===== src/rtl/gpio_conv_sequencer.sv =====
// Toggle-handshaked GPIO command sequencer for the convolution datapath: bank writes, runs, result reads.
// Optional run watchdog: define CONV_SEQ_WATCHDOG_EN.
module gpio_conv_sequencer #(
  parameter int N_BANKS     = 3,
  parameter int RAM_WIDTH   = 13,
  parameter int NB_ADDRESS  = 10,
  parameter int NB_IMAGE    = 10,
  parameter int GPIO_D      = 32,
  parameter int RD_LAT      = 1,
  parameter int TIMEOUT_CYC = 65535
) (
  input  logic                  CLK100MHZ,
  input  logic                  i_reset,
  input  logic [GPIO_D-1:0]     i_gpio_cmd,
  output logic [GPIO_D-1:0]     o_gpio_status,
  output logic [N_BANKS-1:0]    o_bank_wen,
  output logic [NB_ADDRESS-1:0] o_bank_addr,
  output logic [RAM_WIDTH-1:0]  o_bank_data,
  output logic [NB_ADDRESS-1:0] o_res_addr,
  input  logic [RAM_WIDTH-1:0]  i_res_data,
  output logic [NB_IMAGE-1:0]   o_img_length,
  output logic                  o_start,
  output logic                  o_valid,
  input  logic                  i_eop
);

  // state   | meaning
  // IDLE    | waiting for a pending command, decodes it
  // RUN     | convolution running, waiting for i_eop
  // RD_WAIT | counting down result-bank read latency
  typedef enum logic [1:0] {IDLE = 2'd0, RUN = 2'd1, RD_WAIT = 2'd2} state_t;

  localparam logic [2:0] OP_NOP      = 3'd0;
  localparam logic [2:0] OP_SET_LEN  = 3'd1;
  localparam logic [2:0] OP_WR_BANK  = 3'd2;
  localparam logic [2:0] OP_RST_PTR  = 3'd3;
  localparam logic [2:0] OP_START    = 3'd4;
  localparam logic [2:0] OP_READ_RES = 3'd5;
  localparam logic [2:0] OP_SOFT_RST = 3'd6;

  localparam logic [4:0]          N_BANKS_L   = 5'(N_BANKS);
  localparam logic [1:0]          RD_LOAD     = 2'(RD_LAT - 1);
  localparam logic [NB_IMAGE-1:0] IMG_LEN_RST = NB_IMAGE'(10);

  state_t                  state;
  logic [GPIO_D-1:0]       cmd_q;
  logic                    ack;
  logic                    busy;
  logic                    done;
  logic                    error;
  logic [RAM_WIDTH-1:0]    rd_data;
  logic [NB_ADDRESS-1:0]   wr_ptr [N_BANKS];
  logic [NB_ADDRESS-1:0]   res_ptr;
  logic [1:0]              rd_cnt;

  logic                    pending;
  logic [2:0]              op;
  logic [3:0]              bank;
  logic [RAM_WIDTH-1:0]    data;
  logic                    bank_ok;

  assign pending = cmd_q[31] != ack;
  assign op      = cmd_q[30:28];
  assign bank    = cmd_q[27:24];
  assign data    = cmd_q[RAM_WIDTH-1:0];
  assign bank_ok = {1'b0, bank} < N_BANKS_L;

  generate
    if (RAM_WIDTH < 24) begin : g_unused_cmd
      logic unused_cmd;
      assign unused_cmd = ^cmd_q[23:RAM_WIDTH];
    end
  endgenerate

`ifdef CONV_SEQ_WATCHDOG_EN
  localparam int            WD_W    = (TIMEOUT_CYC > 1) ? $clog2(TIMEOUT_CYC) : 1;
  localparam logic [WD_W-1:0] WD_LOAD = WD_W'(TIMEOUT_CYC - 1);
  logic [WD_W-1:0] wd_cnt;
`else
  logic unused_timeout;
  assign unused_timeout = (TIMEOUT_CYC != 0);
`endif

  always_comb begin
    o_gpio_status                  = '0;
    o_gpio_status[31]              = ack;
    o_gpio_status[30]              = busy;
    o_gpio_status[29]              = done;
    o_gpio_status[28]              = error;
    o_gpio_status[RAM_WIDTH-1:0]   = rd_data;
  end

  always_ff @(posedge CLK100MHZ or posedge i_reset) begin
    if (i_reset) cmd_q <= '0;
    else         cmd_q <= i_gpio_cmd;
  end

  always_ff @(posedge CLK100MHZ or posedge i_reset) begin
    if (i_reset) begin
      state        <= IDLE;
      ack          <= 1'b0;
      busy         <= 1'b0;
      done         <= 1'b0;
      error        <= 1'b0;
      rd_data      <= '0;
      res_ptr      <= '0;
      rd_cnt       <= '0;
      o_bank_wen   <= '0;
      o_bank_addr  <= '0;
      o_bank_data  <= '0;
      o_res_addr   <= '0;
      o_img_length <= IMG_LEN_RST;
      o_start      <= 1'b0;
      o_valid      <= 1'b0;
      for (int b = 0; b < N_BANKS; b++) wr_ptr[b] <= '0;
`ifdef CONV_SEQ_WATCHDOG_EN
      wd_cnt       <= '0;
`endif
    end else if (pending && op == OP_SOFT_RST) begin
      // Soft reset wins in every state and keeps the programmed image length.
      state        <= IDLE;
      ack          <= ~ack;
      busy         <= 1'b0;
      done         <= 1'b0;
      error        <= 1'b0;
      rd_data      <= '0;
      res_ptr      <= '0;
      rd_cnt       <= '0;
      o_bank_wen   <= '0;
      o_bank_addr  <= '0;
      o_bank_data  <= '0;
      o_res_addr   <= '0;
      o_start      <= 1'b0;
      o_valid      <= 1'b0;
      for (int b = 0; b < N_BANKS; b++) wr_ptr[b] <= '0;
`ifdef CONV_SEQ_WATCHDOG_EN
      wd_cnt       <= '0;
`endif
    end else begin
      o_bank_wen <= '0;
      o_start    <= 1'b0;
      case (state)
        IDLE: begin
          if (pending) begin
            case (op)
              OP_NOP: ack <= ~ack;
              OP_SET_LEN: begin
                o_img_length <= cmd_q[NB_IMAGE-1:0];
                ack          <= ~ack;
              end
              OP_WR_BANK: begin
                ack <= ~ack;
                if (bank_ok) begin
                  o_bank_data <= data;
                  for (int b = 0; b < N_BANKS; b++) begin
                    if (bank == 4'(b)) begin
                      o_bank_wen[b] <= 1'b1;
                      o_bank_addr   <= wr_ptr[b];
                      wr_ptr[b]     <= wr_ptr[b] + 1'b1;
                      if (wr_ptr[b] == '1) error <= 1'b1;
                    end
                  end
                end else begin
                  error <= 1'b1;
                end
              end
              OP_RST_PTR: begin
                for (int b = 0; b < N_BANKS; b++) wr_ptr[b] <= '0;
                res_ptr <= '0;
                error   <= 1'b0;
                done    <= 1'b0;
                ack     <= ~ack;
              end
              OP_START: begin
                o_start <= 1'b1;
                o_valid <= 1'b1;
                busy    <= 1'b1;
                done    <= 1'b0;
                ack     <= ~ack;
                state   <= RUN;
`ifdef CONV_SEQ_WATCHDOG_EN
                wd_cnt  <= WD_LOAD;
`endif
              end
              OP_READ_RES: begin
                o_res_addr <= res_ptr;
                rd_cnt     <= RD_LOAD;
                state      <= RD_WAIT;
              end
              default: begin
                error <= 1'b1;
                ack   <= ~ack;
              end
            endcase
          end
        end
        RUN: begin
          if (i_eop) begin
            o_valid <= 1'b0;
            busy    <= 1'b0;
            done    <= 1'b1;
            state   <= IDLE;
`ifdef CONV_SEQ_WATCHDOG_EN
          end else if (wd_cnt == '0) begin
            o_valid <= 1'b0;
            busy    <= 1'b0;
            done    <= 1'b0;
            error   <= 1'b1;
            state   <= IDLE;
          end else begin
            wd_cnt  <= wd_cnt - 1'b1;
`endif
          end
        end
        RD_WAIT: begin
          if (rd_cnt == '0) begin
            rd_data <= i_res_data;
            ack     <= ~ack;
            res_ptr <= res_ptr + 1'b1;
            state   <= IDLE;
          end else begin
            rd_cnt  <= rd_cnt - 1'b1;
          end
        end
        default: state <= IDLE;
      endcase
    end
  end

endmodule


===== config.mk =====
export PLATFORM = asap7
export DESIGN_NAME = gpio_conv_sequencer
export DESIGN_NICKNAME = d
export VERILOG_FILES = /design/src/rtl/gpio_conv_sequencer.sv
export SDC_FILE = /design/constraint.sdc
export NUM_CORES = 1
export LEC_CHECK = 0
export BUFFER_PORTS_ARGS = -buffer_cell BUFx2_ASAP7_75t_R
export CELL_PAD_IN_SITES_DETAIL_PLACEMENT = 1
export CELL_PAD_IN_SITES_GLOBAL_PLACEMENT = 1
export CORE_MARGIN = 1.5
export CORE_UTILIZATION = 50
export CORNER = BC
export CTS_CLUSTER_SIZE = 16
export DETAILED_ROUTE_END_ITERATION = 12
export PLACE_DENSITY = 0.86
export SLEW_MARGIN = 0
export SYNTH_ARGS = -nofsm -noshare
export SYNTH_HDL_FRONTEND = slang
export SYNTH_SLANG_ARGS = --single-unit

===== constraint.sdc =====
# times in ps, capacitances in fF
create_clock -name CLK100MHZ -period 1050 [get_ports CLK100MHZ]
set_input_delay 105 -clock CLK100MHZ [delete_from_list [all_inputs] [get_ports CLK100MHZ]]
set_output_delay 105 -clock CLK100MHZ [all_outputs]
set_load 3 [all_outputs]

---- After elaboration in Yosys (flattened, before gate mapping) ----
Index checks and enable logic that the tools add are counted.
word-level totals
  input bits .............................. 48
  word-level logic and storage cells ...... 170
  bits in registers ....................... 140
  output and inout port bits .............. 80
operators by class
  equal/unequal tests ..................... 29
  add/subtract/negate cells ............... 5
  bitwise operators ....................... 2
  $lt $le $gt $ge ......................... 1
  mux-type cells .......................... 82
  reductions and logical operators ........ 33
operator list
  cell                                                    count
  2-to-1 mux 10 bit                                       19
  2-to-1 mux 30 bit                                       4
  2-to-1 mux 13 bit                                       8
  one-hot mux 30 bit (2 select lines)                     1
  adder 10 x 1 -> 10 bit (second input constant)          4
  AND reduction 4 bit                                     8
  == test 10 bit (second input constant)                  3
  inequality test 3 bit (second input constant)           10
  2-to-1 mux 1 bit                                        29
  one-hot mux 10 bit (2 select lines)                     1
  AND reduction 5 bit                                     4
  2-to-1 mux 2 bit                                        8
  2-to-1 mux 3 bit                                        5
  nonzero test 2 bit                                      7
  == test 3 bit (second input constant)                   3
  inequality test 3 x 2 -> 1 bit (second input constant)  3
  nonzero test 3 bit                                      3
  one-hot mux 2 bit (2 select lines)                      2
  == test 3 x 2 -> 1 bit (second input constant)          2
  one-hot mux 1 bit (2 select lines)                      3
  one-hot mux 2 bit (3 select lines)                      1
  AND reduction 3 bit                                     2
  == test 4 x 1 -> 1 bit (second input constant)          1
  == test 4 x 2 -> 1 bit (second input constant)          1
  other kinds (18)                                        20

---- Longest topological paths before layout ----
Gate-level depths: netlist of the first run.
  word-level depth ........................ 12
  depth in mapped cells ................... 8
  gate-level depth less buffers ........... 5

---- Least setup slack after synthesis of the first run ----
No wires, ideal clock.
  kind .................................... reg-to-reg
  from .................................... register cmd_q[30]
  to ...................................... register wr_ptr[14] (netlist bit)
  data arrival time ....................... 195.4 ps
  library setup time ...................... 14.9 ps
  stages on the path, launching flop included .. 8
  data required time ...................... 1,035.1 ps
  path slack .............................. 839.7 ps
  path buffers ............................ 2
  clock period less this slack ............ 210.3 ps
  cells stage by stage .................... DFFASRHQNx1 INVx1 OR3x1 OA211x2 BUFx6f BUFx6f NAND3x1 AND3x1
on the way
  cells in the longest elaborated chain, start to end .. 5
  elaborated cells between the ends (all ways) .. 14
  classes of those cells .................. 5 x eq/ne; 4 x mux; 5 x reduce/logical
RTL lines
  what                                 line  RTL
  start, declared                      46    logic [GPIO_D-1:0] cmd_q;
  start signal, assigned               95    else cmd_q <= i_gpio_cmd;
  == test 3 x 2 -> 1 bit               145   case (op)
  one-hot mux 30 bit (2 select lines)  145
  2-to-1 mux 30 bit                    144   if (pending) begin
  2-to-1 mux 30 bit                    142   case (state)
  2-to-1 mux 30 bit                    119   end else if (pending && op == OP_SOFT_RST) begin
  end signal, assigned by index        159   wr_ptr[b] <= wr_ptr[b] + 1'b1;
  end, declared                        52    logic [NB_ADDRESS-1:0] wr_ptr [N_BANKS];
Parallel ways exist; a longest one is shown, timed or not. The select of a mux whose other input is x is not followed.
A chain may end at the register's enable or synchronous reset.

---- Final worst setup path of the first run ----
  from .................................... register cmd_q[25]
  to ...................................... register wr_ptr[25] (netlist bit)
on the way
  cells in the longest elaborated chain, start to end .. 3
  elaborated cells between the ends (all ways) .. 5
  classes of those cells .................. 1 x order compare; 2 x eq/ne; 2 x reduce/logical
RTL lines
  what                                                              line
  < comparator 4 x 2 -> 1 bit or logical NOT 4 bit (tied branches)  66, 156
  inequality test 3 bit (no line)                                   --
  AND reduction 5 bit (no line) *                                   --
Every way passes the cells marked *; elsewhere a longest branch is shown, timed or not.

==> flow_summary_export.csv, run 1 <==
group,metric,value,unit
status,status,"completed",
setup_path,required,1096,ps
cells_and_area,area_delta_synth_final,17.9,%
sta,fin_crit_sh,30.9,%
setup_path,cp.arrival,371,ps
clock_network,postCtsSetupRepairBufs,0,
floorplan,die_area,288,um^2
floorplan,core-area,192,um^2
detailed_routing,routedWlPerCell,2.16,um
synthesis,synth.most_common_cell,"DFFASRHQNx1",
sta,setup_viol,0,
global_routing,grt_pass1_vias,6495,
synthesis,syn_area_per_cell,0.148,um^2
cells_and_area,fill_cells,1372,
clock_network,cts.repair.resized,0,
clock_network,numCtsBuffers,17,
sta,worst_slew_pin_slew,222,ps
power,p_leak,51.0,nW
synthesis,synth_commonest_cells,"DFFASRHQNx1 (129), INVx1 (112), NAND2x1 (50), BUFx2 (41), OR3x1 (35)",
global_routing,grt_overflow_total,0,
floorplan,die_h,17.0,um
sta,max_freq,3080,MHz
setup_path,cp-start-kind,"flip-flop",
power,p_per_area,6780,nW/um^2
floorplan,die_w,17.0,um
detailed_routing,dr_wl_m3,1010,um
floorplan,io_pins,128,
place,place_inst,948,
detailed_routing,drt-pass1-iter-count,4,
synthesis,synth-seq-area-share,50.1,%
flow_run,cap_violations,0,
cells_and_area,layout.nets,913,
power,peakVddDrop,1650,uV
cells_and_area,final_area,115,um^2
clock_network,clkSinkCount,129,
detailed_routing,route.antenna.remaining_nets,0,
sta,fin_skew,3.89,ps
synthesis,synth_area_leaders,"DFFASRHQNx1 (50%), INVx1 (5.0%), NAND2x1 (4.5%), OA211x2 (3.2%), OR3x1 (3.1%)",
synthesis,synthCells,658,
place,dp_hpwl,1540,um
detailed_routing,wl_m2,798,um
detailed_routing,drc_errors,0,
sta,finalMaxSlewViolations,0,
global_routing,grt_pass1_wl,3390,um
floorplan,initial_core_util,50.9,%
detailed_routing,viasPerCell,6.81,
detailed_routing,drt-initial-drc-count,188,
synthesis,synth.distinct_cells,42,
clock_network,cts_tree,"built",
sta,slew_headroom,30.6,%
synthesis,ys.flop_type,"DFFASRHQNx1",
global_routing,grt_max_degree,80,
setup_path,critPathMaxFanout,23,
synthesis,ys_ff_latch,129,
place,place_area,110,um^2
detailed_routing,num_vias,6672,
detailed_routing,wl,2120,um
worst_hold_path,hold_class,"flip-flop to flip-flop",
global_routing,grt_use_total,9.11,%
setup_path,criticalPathCategory,"flip-flop to flip-flop",
floorplan,rows,51,
place,gp_congestion,0.558,
clock_network,cts.path.max_buffers,2,
synthesis,async_flop_share,100,%
clock_network,clk_pin_slew,12,ps
sta,period_needed,325,ps
cells_and_area,final_cells,980,
synthesis,netlist_area,97.6,um^2
place,portBuffers,101,
synthesis,yosys.area.top_type,"DFFASRHQNx1",
sta,hold_viol,0,
cells_and_area,final_core_util,59.9,%
cells_and_area,antenna_cells,0,
setup_path,critPathCaptureType,"flip-flop",
detailed_routing,wl_m4,261,um
clock_network,cts-root-buf,"BUFx4",
clock_network,postCtsHoldBufs,0,
sta,final.setup.tns,0,ps
clock_network,htreeDepth,4,
clock_network,insertion_delay,62,ps
synthesis,ys_warn_count,1,
sta,rsz0062_at_grt,"false",
detailed_routing,maxUsedRoutingLayer,"M5",
synthesis,synth_top_area_share,50.1,%
cells_and_area,drive_gt1_share,26.7,%
==> metrics by stage <==
stage	hold slack (ps)	worst slack (ps)	total power, mW
after floorplan	36.9	608	0.530
after global placement	37.9	729	0.586
after detailed placement	38.1	728	0.594
after CTS	38.2	726	0.784
after global routing	37.4	717	0.806
final	38.1	725	0.780
==> where the power goes <==
group	switching, mW	internal [mW]	leakage, nW	total (mW)
clock network	0.0898	0.100	4.37	0.190
logic	0.166	0.140	32.3	0.306
registers	0.0495	0.235	14.4	0.284
==> path summary, 6_finish.rpt <==
path	startpoint	end	slack, ps	depth (start not counted)
min	o_bank_data[1]$_DFFE_PP0P_	o_bank_data[1]$_DFFE_PP0P_	38	1
max in group asynchronous	i_reset	wr_ptr[13]$_DFFE_PP0P_	837	3
max	cmd_q[25]$_DFF_PP0_	wr_ptr[25]$_DFFE_PP0P_	725	5
min reg2reg	o_bank_data[1]$_DFFE_PP0P_	o_bank_data[1]$_DFFE_PP0P_	38	1
min in group asynchronous	i_reset	rd_cnt[0]$_DFFE_PP0P_	78	2
max reg2reg	cmd_q[25]$_DFF_PP0_	wr_ptr[25]$_DFFE_PP0P_	725	5
==> registers in the layout, summed over array words and instances (netlist names) <==
| register | count |
|---|---|
| state | 2 |
| o_start | 1 |
| error | 1 |
| res_ptr | 10 |
| o_bank_wen | 3 |
| busy | 1 |
| o_img_length | 10 |
| rd_cnt | 2 |
| ack | 1 |
| wr_ptr | 30 |
| rd_data | 13 |
| done | 1 |
| o_bank_data | 13 |
| o_bank_addr | 10 |
| o_res_addr | 10 |
| cmd_q | 21 |
==> routing by layer <==
layer,global-route usage (%),vias to the layer above
M1,-,2460
M2,21.0,3768
M3,17.7,390
M4,4.03,54
M5,2.14,0
M6,0,0
M7,0,-
==> layout make-up <==
type	count	area, um^2	share of cell area, %
repair buffers	102	7.45	6.48
tie cells	144	6.30	5.48
clock inverters	15	2.10	1.83
flip-flops and latches	129	48.9	42.5
inverters	112	4.93	4.28
clock buffers	17	3.37	2.93
well taps	102	2.97	2.59
multi-input cells	359	39.0	33.9
==> layout by cell type, fill, tap and decap left out, types with 2 or more instances in the layout <==
| cell | Yosys | routed |
|---|---|---|
| AO211x2 | 8 | 8 |
| NAND2x1 | 50 | 50 |
| OR2x2 | 6 | 6 |
| INVx3 | 0 | 2 |
| OA21x2 | 24 | 24 |
| AND3x1 | 24 | 24 |
| AO22x1 | 5 | 5 |
| INVx5 | 0 | 7 |
| AO21x1 | 28 | 28 |
| AND2x2 | 19 | 19 |
| OR3x1 | 35 | 35 |
| CKINVDCx5p33 | 0 | 3 |
| AOI211x1 | 11 | 11 |
| NOR2x1 | 9 | 9 |
| NOR3x1 | 3 | 3 |
| AOI21x1 | 14 | 14 |
| OR5x1 | 3 | 3 |
| BUFx10 | 0 | 16 |
| XNOR2x2 | 4 | 4 |
| TIEHIx1 | 1 | 129 |
| NAND3x1 | 8 | 8 |
| AND5x1 | 2 | 2 |
| AND4x1 | 15 | 15 |
| INVx4 | 0 | 4 |
| DFFASRHQNx1 | 129 | 129 |
| AO32x1 | 3 | 3 |
| INVx1 | 112 | 111 |
| BUFx2 | 41 | 101 |
| OA211x2 | 27 | 27 |
| AND4x2 | 2 | 2 |
| OAI22x1 | 10 | 10 |
| TIELOx1 | 1 | 15 |
| OAI21x1 | 26 | 26 |
| OR4x1 | 12 | 12 |
==> logic make-up (layout without fill, tap and decap cells) <==
family | Yosys count | count (layout) | synth area share, %
buffers and inverters | 168 | 246 | 9.85
other | 2 | 144 | 0.0896
AND/OR/NAND/NOR | 195 | 195 | 19.2
XOR/XNOR | 6 | 6 | 1.00
AO/OA/AOI/OAI | 158 | 158 | 19.7
flip-flops | 129 | 129 | 50.1
==> worst max-delay path: stages (launching register included) <==
cell	delay [ps]
DFFASRHQNx1	92
AND4x1	30
OR4x1	30
AND3x1	57
NAND2x2	59
AND3x1	29
No activity file was read; power rests on OpenSTA's default activity.
==> run 2, diff against run 1 <==
--- a/config.mk
+++ b/config.mk
@@ -9,11 +9,11 @@
 export CELL_PAD_IN_SITES_DETAIL_PLACEMENT = 1
 export CELL_PAD_IN_SITES_GLOBAL_PLACEMENT = 1
 export CORE_MARGIN = 1.5
-export CORE_UTILIZATION = 50
+export CORE_UTILIZATION = 42
 export CORNER = BC
 export CTS_CLUSTER_SIZE = 16
 export DETAILED_ROUTE_END_ITERATION = 12
-export PLACE_DENSITY = 0.86
+export PLACE_DENSITY = 0.77
 export SLEW_MARGIN = 0
 export SYNTH_ARGS = -nofsm -noshare
 export SYNTH_HDL_FRONTEND = slang
==> constraint.sdc (replaced) <==
# times in ps, capacitances in fF
create_clock -name CLK100MHZ -period 280 [get_ports CLK100MHZ]
set_input_delay 28 -clock CLK100MHZ [delete_from_list [all_inputs] [get_ports CLK100MHZ]]
set_output_delay 28 -clock CLK100MHZ [all_outputs]
set_load 3 [all_outputs]
==> run 2 against run 1 <==
Cell count rose by 14%. Utilization decreased by 5.7 points. Non-clock buffer count rose by 124. Die area grew 16%. Sequential share of layout area decreased by 3.4 points. Via count rose by 9.2%. Worst hold slack got worse by 38 ps. Total power grew to 3.9 times the previous value. Register-to-register slack worse by 690 ps. Global-route usage down 0.77 points. Combinational power grew to 3.9 times the previous value. Clock-buffer cell count grew 4. Largest power group unchanged.
==> flow_summary_export.csv, run 2 (synthesis gave the netlist of run 1 again) <==
group,metric,value,unit
sta,rsz0062_at_grt,"false",
setup_path,crit_family,"simple AND/OR/NAND/NOR gates",
setup_path,criticalPathCategory,"flip-flop to flip-flop",
setup_path,r2r_setup_slack,32,ps
setup_path,critPathCaptureType,"flip-flop",
sta,slew_headroom,65.6,%
setup_path,cp-start-kind,"flip-flop",
floorplan,rows,56,
floorplan,die_area,333,um^2
floorplan,io_pins,128,
cells_and_area,largest_registers,"wr_ptr (30), cmd_q (21)",
setup_path,crit_chain,"XNOR2x1 -> OR4x2 -> NAND2x1 -> NAND2x2 -> AND2x2",
place,place_inst,975,
cells_and_area,seq_area,48.9,um^2
global_routing,grt_max_degree,50,
floorplan,die_h,18.2,um
cells_and_area,layout_commonest_cell,"BUFx2",
cells_and_area,final_cell_mix,"BUFx2 (208), DFFASRHQNx1 (129), TIEHIx1 (129)",
place,portBuffers,101,
place,dp_hpwl,1500,um
cells_and_area,final_area,125,um^2
clock_network,cts.repair.resized,0,
place,gp_congestion,0.540,
cells_and_area,fill_cells,1631,
setup_path,cp_slowest_cell,"DFFASRHQNx1",
detailed_routing,routedWlPerCell,2.08,um
detailed_routing,drc_errors,0,
global_routing,grt_overflow_total,0,
sta,hold_viol,0,
detailed_routing,drt-pass1-iter-count,3,
detailed_routing,route.antenna.remaining_nets,0,
clock_network,cts-root-buf,"BUFx4",
cells_and_area,layout.nets,1037,
clock_network,htreeDepth,4,
cells_and_area,regMostFlops,"wr_ptr",
setup_path,path_buf_inv,0,
place,place_area,111,um^2
clock_network,numCtsBuffers,17,
power,p_leak,57.8,nW
global_routing,grt_pass1_wl,3650,um
power,p_per_area,24300,nW/um^2
clock_network,insertion_delay,63,ps
cells_and_area,area_delta_synth_final,28.1,%
sta,fin_skew,4.43,ps
clock_network,cts_tree,"built",
floorplan,core-area,230,um^2
global_routing,grt_use_total,8.34,%
setup_path,cp.arrival,305,ps
setup_path,required,337,ps
cells_and_area,multi_input_area,39.0,um^2
sta,max_freq,4040,MHz
sta,finalMaxSlewViolations,0,
clock_network,postCtsHoldBufs,104,
detailed_routing,drt-initial-drc-count,163,
sta,setup_viol,0,
clock_network,clkSinkCount,129,
sta,final.setup.tns,0,ps
worst_hold_path,hold_class,"input pin to asynchronous set/reset pin",
setup_path,critPathMaxFanout,18,
power,peakVddDrop,7190,uV
cells_and_area,final_cells,1114,
cells_and_area,largest_reg_flops,30,
cells_and_area,final_core_util,54.3,%
clock_network,cts.path.max_buffers,2,
sta,worst_slew_pin_slew,110,ps
sta,fin_crit_sh,88.5,%
status,status,"completed",
sta,period_needed,248,ps
floorplan,die_w,18.2,um
setup_path,cp_slowest_stage_delay,55,ps
cells_and_area,drive_gt1_share,35.7,%
cells_and_area,antenna_cells,0,
clock_network,postCtsSetupRepairBufs,0,
flow_run,cap_violations,0,
detailed_routing,wl,2320,um
floorplan,initial_core_util,42.4,%
detailed_routing,num_vias,7287,
global_routing,grt_pass1_vias,6801,
clock_network,clk_pin_slew,12,ps
detailed_routing,viasPerCell,6.54,
==> run 2: path summary, 6_finish.rpt <==
path / from / end / cells past startpoint
worst max-delay path: ack$_DFFE_PP0P_ / wr_ptr[0]$_DFFE_PP0P_ / 5
worst min-delay path: i_reset / cmd_q[0]$_DFF_PP0_ / 4
worst max register to register: ack$_DFFE_PP0P_ / wr_ptr[0]$_DFFE_PP0P_ / 5
worst min register to register: done$_DFFE_PP0P_ / done$_DFFE_PP0P_ / 1
max in group asynchronous: i_reset / wr_ptr[10]$_DFFE_PP0P_ / 5
min in group CLK100MHZ: i_gpio_cmd[3] / cmd_q[3]$_DFF_PP0_ / 4
==> run 2: metal layers <==
| metal | vias to the layer above | GRT usage (%) | wire, um |
|---|---|---|---|
| M1 | 2709 | - | - |
| M6 | 0 | 0 | 0 |
| M3 | 408 | 16.9 | 1150 |
| M2 | 4099 | 18.7 | 884 |
| M7 | - | 0 | 0 |
| M5 | 0 | 1.60 | 53 |
| M4 | 71 | 3.68 | 227 |
==> run 2: where the power goes <==
part,switching (mW),internal (mW)
Sequential,0.184,0.880
Combinational,0.643,0.555
Clock,0.328,0.453
Total,1.15,1.89
==> run 2: metrics by stage <==
stage	worst slack, ps	hold slack (ps)	power [mW]
finish	32.2	0.548	3.04
global route	23.6	0.0180	3.14
CTS	34.4	0.110	3.04
detailed placement	36.2	29.2	2.23
global placement	36.6	29.1	2.21
floorplan	69.7	18.0	1.99
==> run 2: area by class of cell <==
| class | count | share of cell area (%) |
|---|---|---|
| Sequential cell | 129 | 39.1 |
| Clock inverter | 11 | 1.19 |
| Multi-Input combinational cell | 359 | 31.2 |
| Tie cell | 144 | 5.04 |
| Tap cell | 112 | 2.61 |
| Timing Repair Buffer | 226 | 13.5 |
| Clock buffer | 21 | 3.40 |
| Inverter | 112 | 3.94 |
==> run 2: tightest hold or removal path, cell delays in order <==
cell and delay, ps:
BUFx2 10, BUFx2 12, BUFx2 13, INVx3 22
==> run 3, diff against run 2 <==
--- a/config.mk
+++ b/config.mk
@@ -13,7 +13,7 @@
 export CORNER = BC
 export CTS_CLUSTER_SIZE = 16
 export DETAILED_ROUTE_END_ITERATION = 12
-export PLACE_DENSITY = 0.77
+export PLACE_DENSITY_LB_ADDON = 0.05
 export SLEW_MARGIN = 0
 export SYNTH_ARGS = -nofsm -noshare
 export SYNTH_HDL_FRONTEND = slang
==> run 3 against run 2 <==
Clock power decreased by 5.4%. Maximum frequency increased by 0.86%. Sequential power hardly changed. Clock skew down 0.30 ps. Largest cell class unchanged.
==> flow_summary_export.csv, run 3 (synthesis gave the netlist of run 1 again) <==
group,metric,value,unit
detailed_routing,drt-initial-drc-count,108,
clock_network,htreeDepth,4,
detailed_routing,wl_m2,910,um
setup_path,required,336,ps
cells_and_area,antenna_cells,0,
sta,final.setup.tns,0,ps
worst_hold_path,hold_path_startpoint,"i_gpio_cmd[24]",
floorplan,io_pins,128,
sta,worst_slew_pin_slew,126,ps
clock_network,cts-root-buf,"BUFx4",
global_routing,grt_max_degree,58,
clock_network,clkSinkCount,129,
detailed_routing,wl_m4,200,um
place,dp_slack,36.2,ps
detailed_routing,maxUsedRoutingLayer,"M5",
sta,setup_viol,0,
status,status,"completed",
sta,slew_headroom,60.7,%
sta,fin_skew,4.13,ps
detailed_routing,dr_wl_m3,1150,um
setup_path,r2r_setup_slack,34,ps
detailed_routing,route.antenna.remaining_nets,0,
place,gp_congestion,0.539,
cells_and_area,drive_gt1_share,35.7,%
setup_path,r2r-start,"cmd_q[30]$_DFF_PP0_",
setup_path,cp.arrival,302,ps
sta,max_freq,4070,MHz
setup_path,criticalPathCategory,"flip-flop to flip-flop",
sta,finalMaxSlewViolations,0,
floorplan,die_area,333,um^2
power,p_leak,57.3,nW
global_routing,grt_overflow_total,0,
setup_path,cp-start-kind,"flip-flop",
cells_and_area,layout_commonest_cell,"BUFx2",
detailed_routing,drt-pass1-iter-count,4,
cells_and_area,final_area,124,um^2
place,portBuffers,101,
sta,period_needed,246,ps
power,finalPower,2.99,mW
detailed_routing,num_vias,7305,
sta,rsz0062_at_grt,"false",
cells_and_area,fill_cells,1615,
clock_network,cts.path.max_buffers,2,
cells_and_area,final_cell_mix,"BUFx2 (211), DFFASRHQNx1 (129), TIEHIx1 (129)",
sta,hold_viol,0,
detailed_routing,wl,2310,um
floorplan,initial_core_util,42.4,%
global_routing,grt_pass1_vias,6999,
global_routing,grt_use_total,8.37,%
cells_and_area,layout.nets,1037,
setup_path,critPathMaxFanout,19,
place,dp_hpwl,1600,um
sta,fin_crit_sh,87.8,%
power,p_per_area,24000,nW/um^2
clock_network,numCtsBuffers,17,
sta,layout_setup_ws,34.3,ps
clock_network,clk_pin_slew,11,ps
worst_hold_path,hold_class,"input pin to flip-flop",
clock_network,postCtsSetupRepairBufs,0,
floorplan,rows,56,
power,peakVddDrop,6140,uV
floorplan,core-area,230,um^2
detailed_routing,viasPerCell,6.56,
clock_network,cts.repair.resized,0,
floorplan,die_w,18.2,um
clock_network,insertion_delay,62,ps
setup_path,critPathCaptureType,"flip-flop",
floorplan,die_h,18.2,um
detailed_routing,routedWlPerCell,2.07,um
cells_and_area,largest_registers,"wr_ptr (30), cmd_q (21)",
detailed_routing,drc_errors,0,
clock_network,cts_tree,"built",
flow_run,cap_violations,0,
cells_and_area,area_delta_synth_final,27.5,%
setup_path,crit_path_start,"cmd_q[30]$_DFF_PP0_",
place,place_area,111,um^2
cells_and_area,largest_reg_flops,30,
cells_and_area,regMostFlops,"wr_ptr",
global_routing,grt_pass1_wl,3680,um
==> run 3: path summary, 6_finish.rpt <==
check / end / depth (start not counted)
worst max register to register: res_ptr[3]$_DFFE_PP0P_ / 5
min in group asynchronous: o_bank_wen[1]$_DFF_PP0_ / 4
worst max-delay path: res_ptr[3]$_DFFE_PP0P_ / 5
worst min-delay path: cmd_q[24]$_DFF_PP0_ / 4
max in group asynchronous: o_img_length[6]$_DFFE_PP0P_ / 5
worst min register to register: o_bank_data[7]$_DFFE_PP0P_ / 1
==> run 3: repair_timing <==
action / 4_1_cts / 5_1_grt
hold endpoints to repair: 65 / 3
endpoints found under the setup margin: 0 / 0
hold buffers: 107 / 3
==> run 3: worst max-delay path, cell delays in order, from the launching register on <==
cell and delay (ps):
DFFASRHQNx1 56, INVx1 33, AND4x2 57, NOR2x1 46, AND3x1 22, OR3x2 23
==> run 3: area by class of cell <==
class,count,area [um^2],share of cell area (%)
flip-flops and latches,129,48.9,39.3
multi-input cells,359,39.0,31.3
repair buffers,226,16.8,13.5
tie cells,144,6.30,5.06
inverters,112,4.93,3.96
clock buffers,19,3.83,3.08
well taps,112,3.27,2.62
clock inverters,13,1.40,1.12
==> run 3: where the power goes <==
group / internal (mW) / total (mW) / switching [mW]
sequential: 0.880 / 1.06 / 0.183
combinational: 0.553 / 1.19 / 0.637
clock: 0.415 / 0.738 / 0.323
==> run 3: through the flow <==
stage	hold slack [ps]	std cells	utilization [%]
after floorplan	18.0	800	-
after global placement	29.1	972	48.3
after detailed placement	29.1	972	48.3
after CTS	0.105	1111	53.9
after global routing	0.0128	1114	54.0
final	3.30	1114	54.0
==> run 3: metal layers <==
| layer | track usage, % | vias up |
|---|---|---|
| M1 | - | 2708 |
| M3 | 17.1 | 378 |
| M4 | 3.22 | 58 |
| M2 | 18.7 | 4161 |
| M6 | 0 | 0 |
| M7 | 0 | - |
| M5 | 1.85 | 0 |
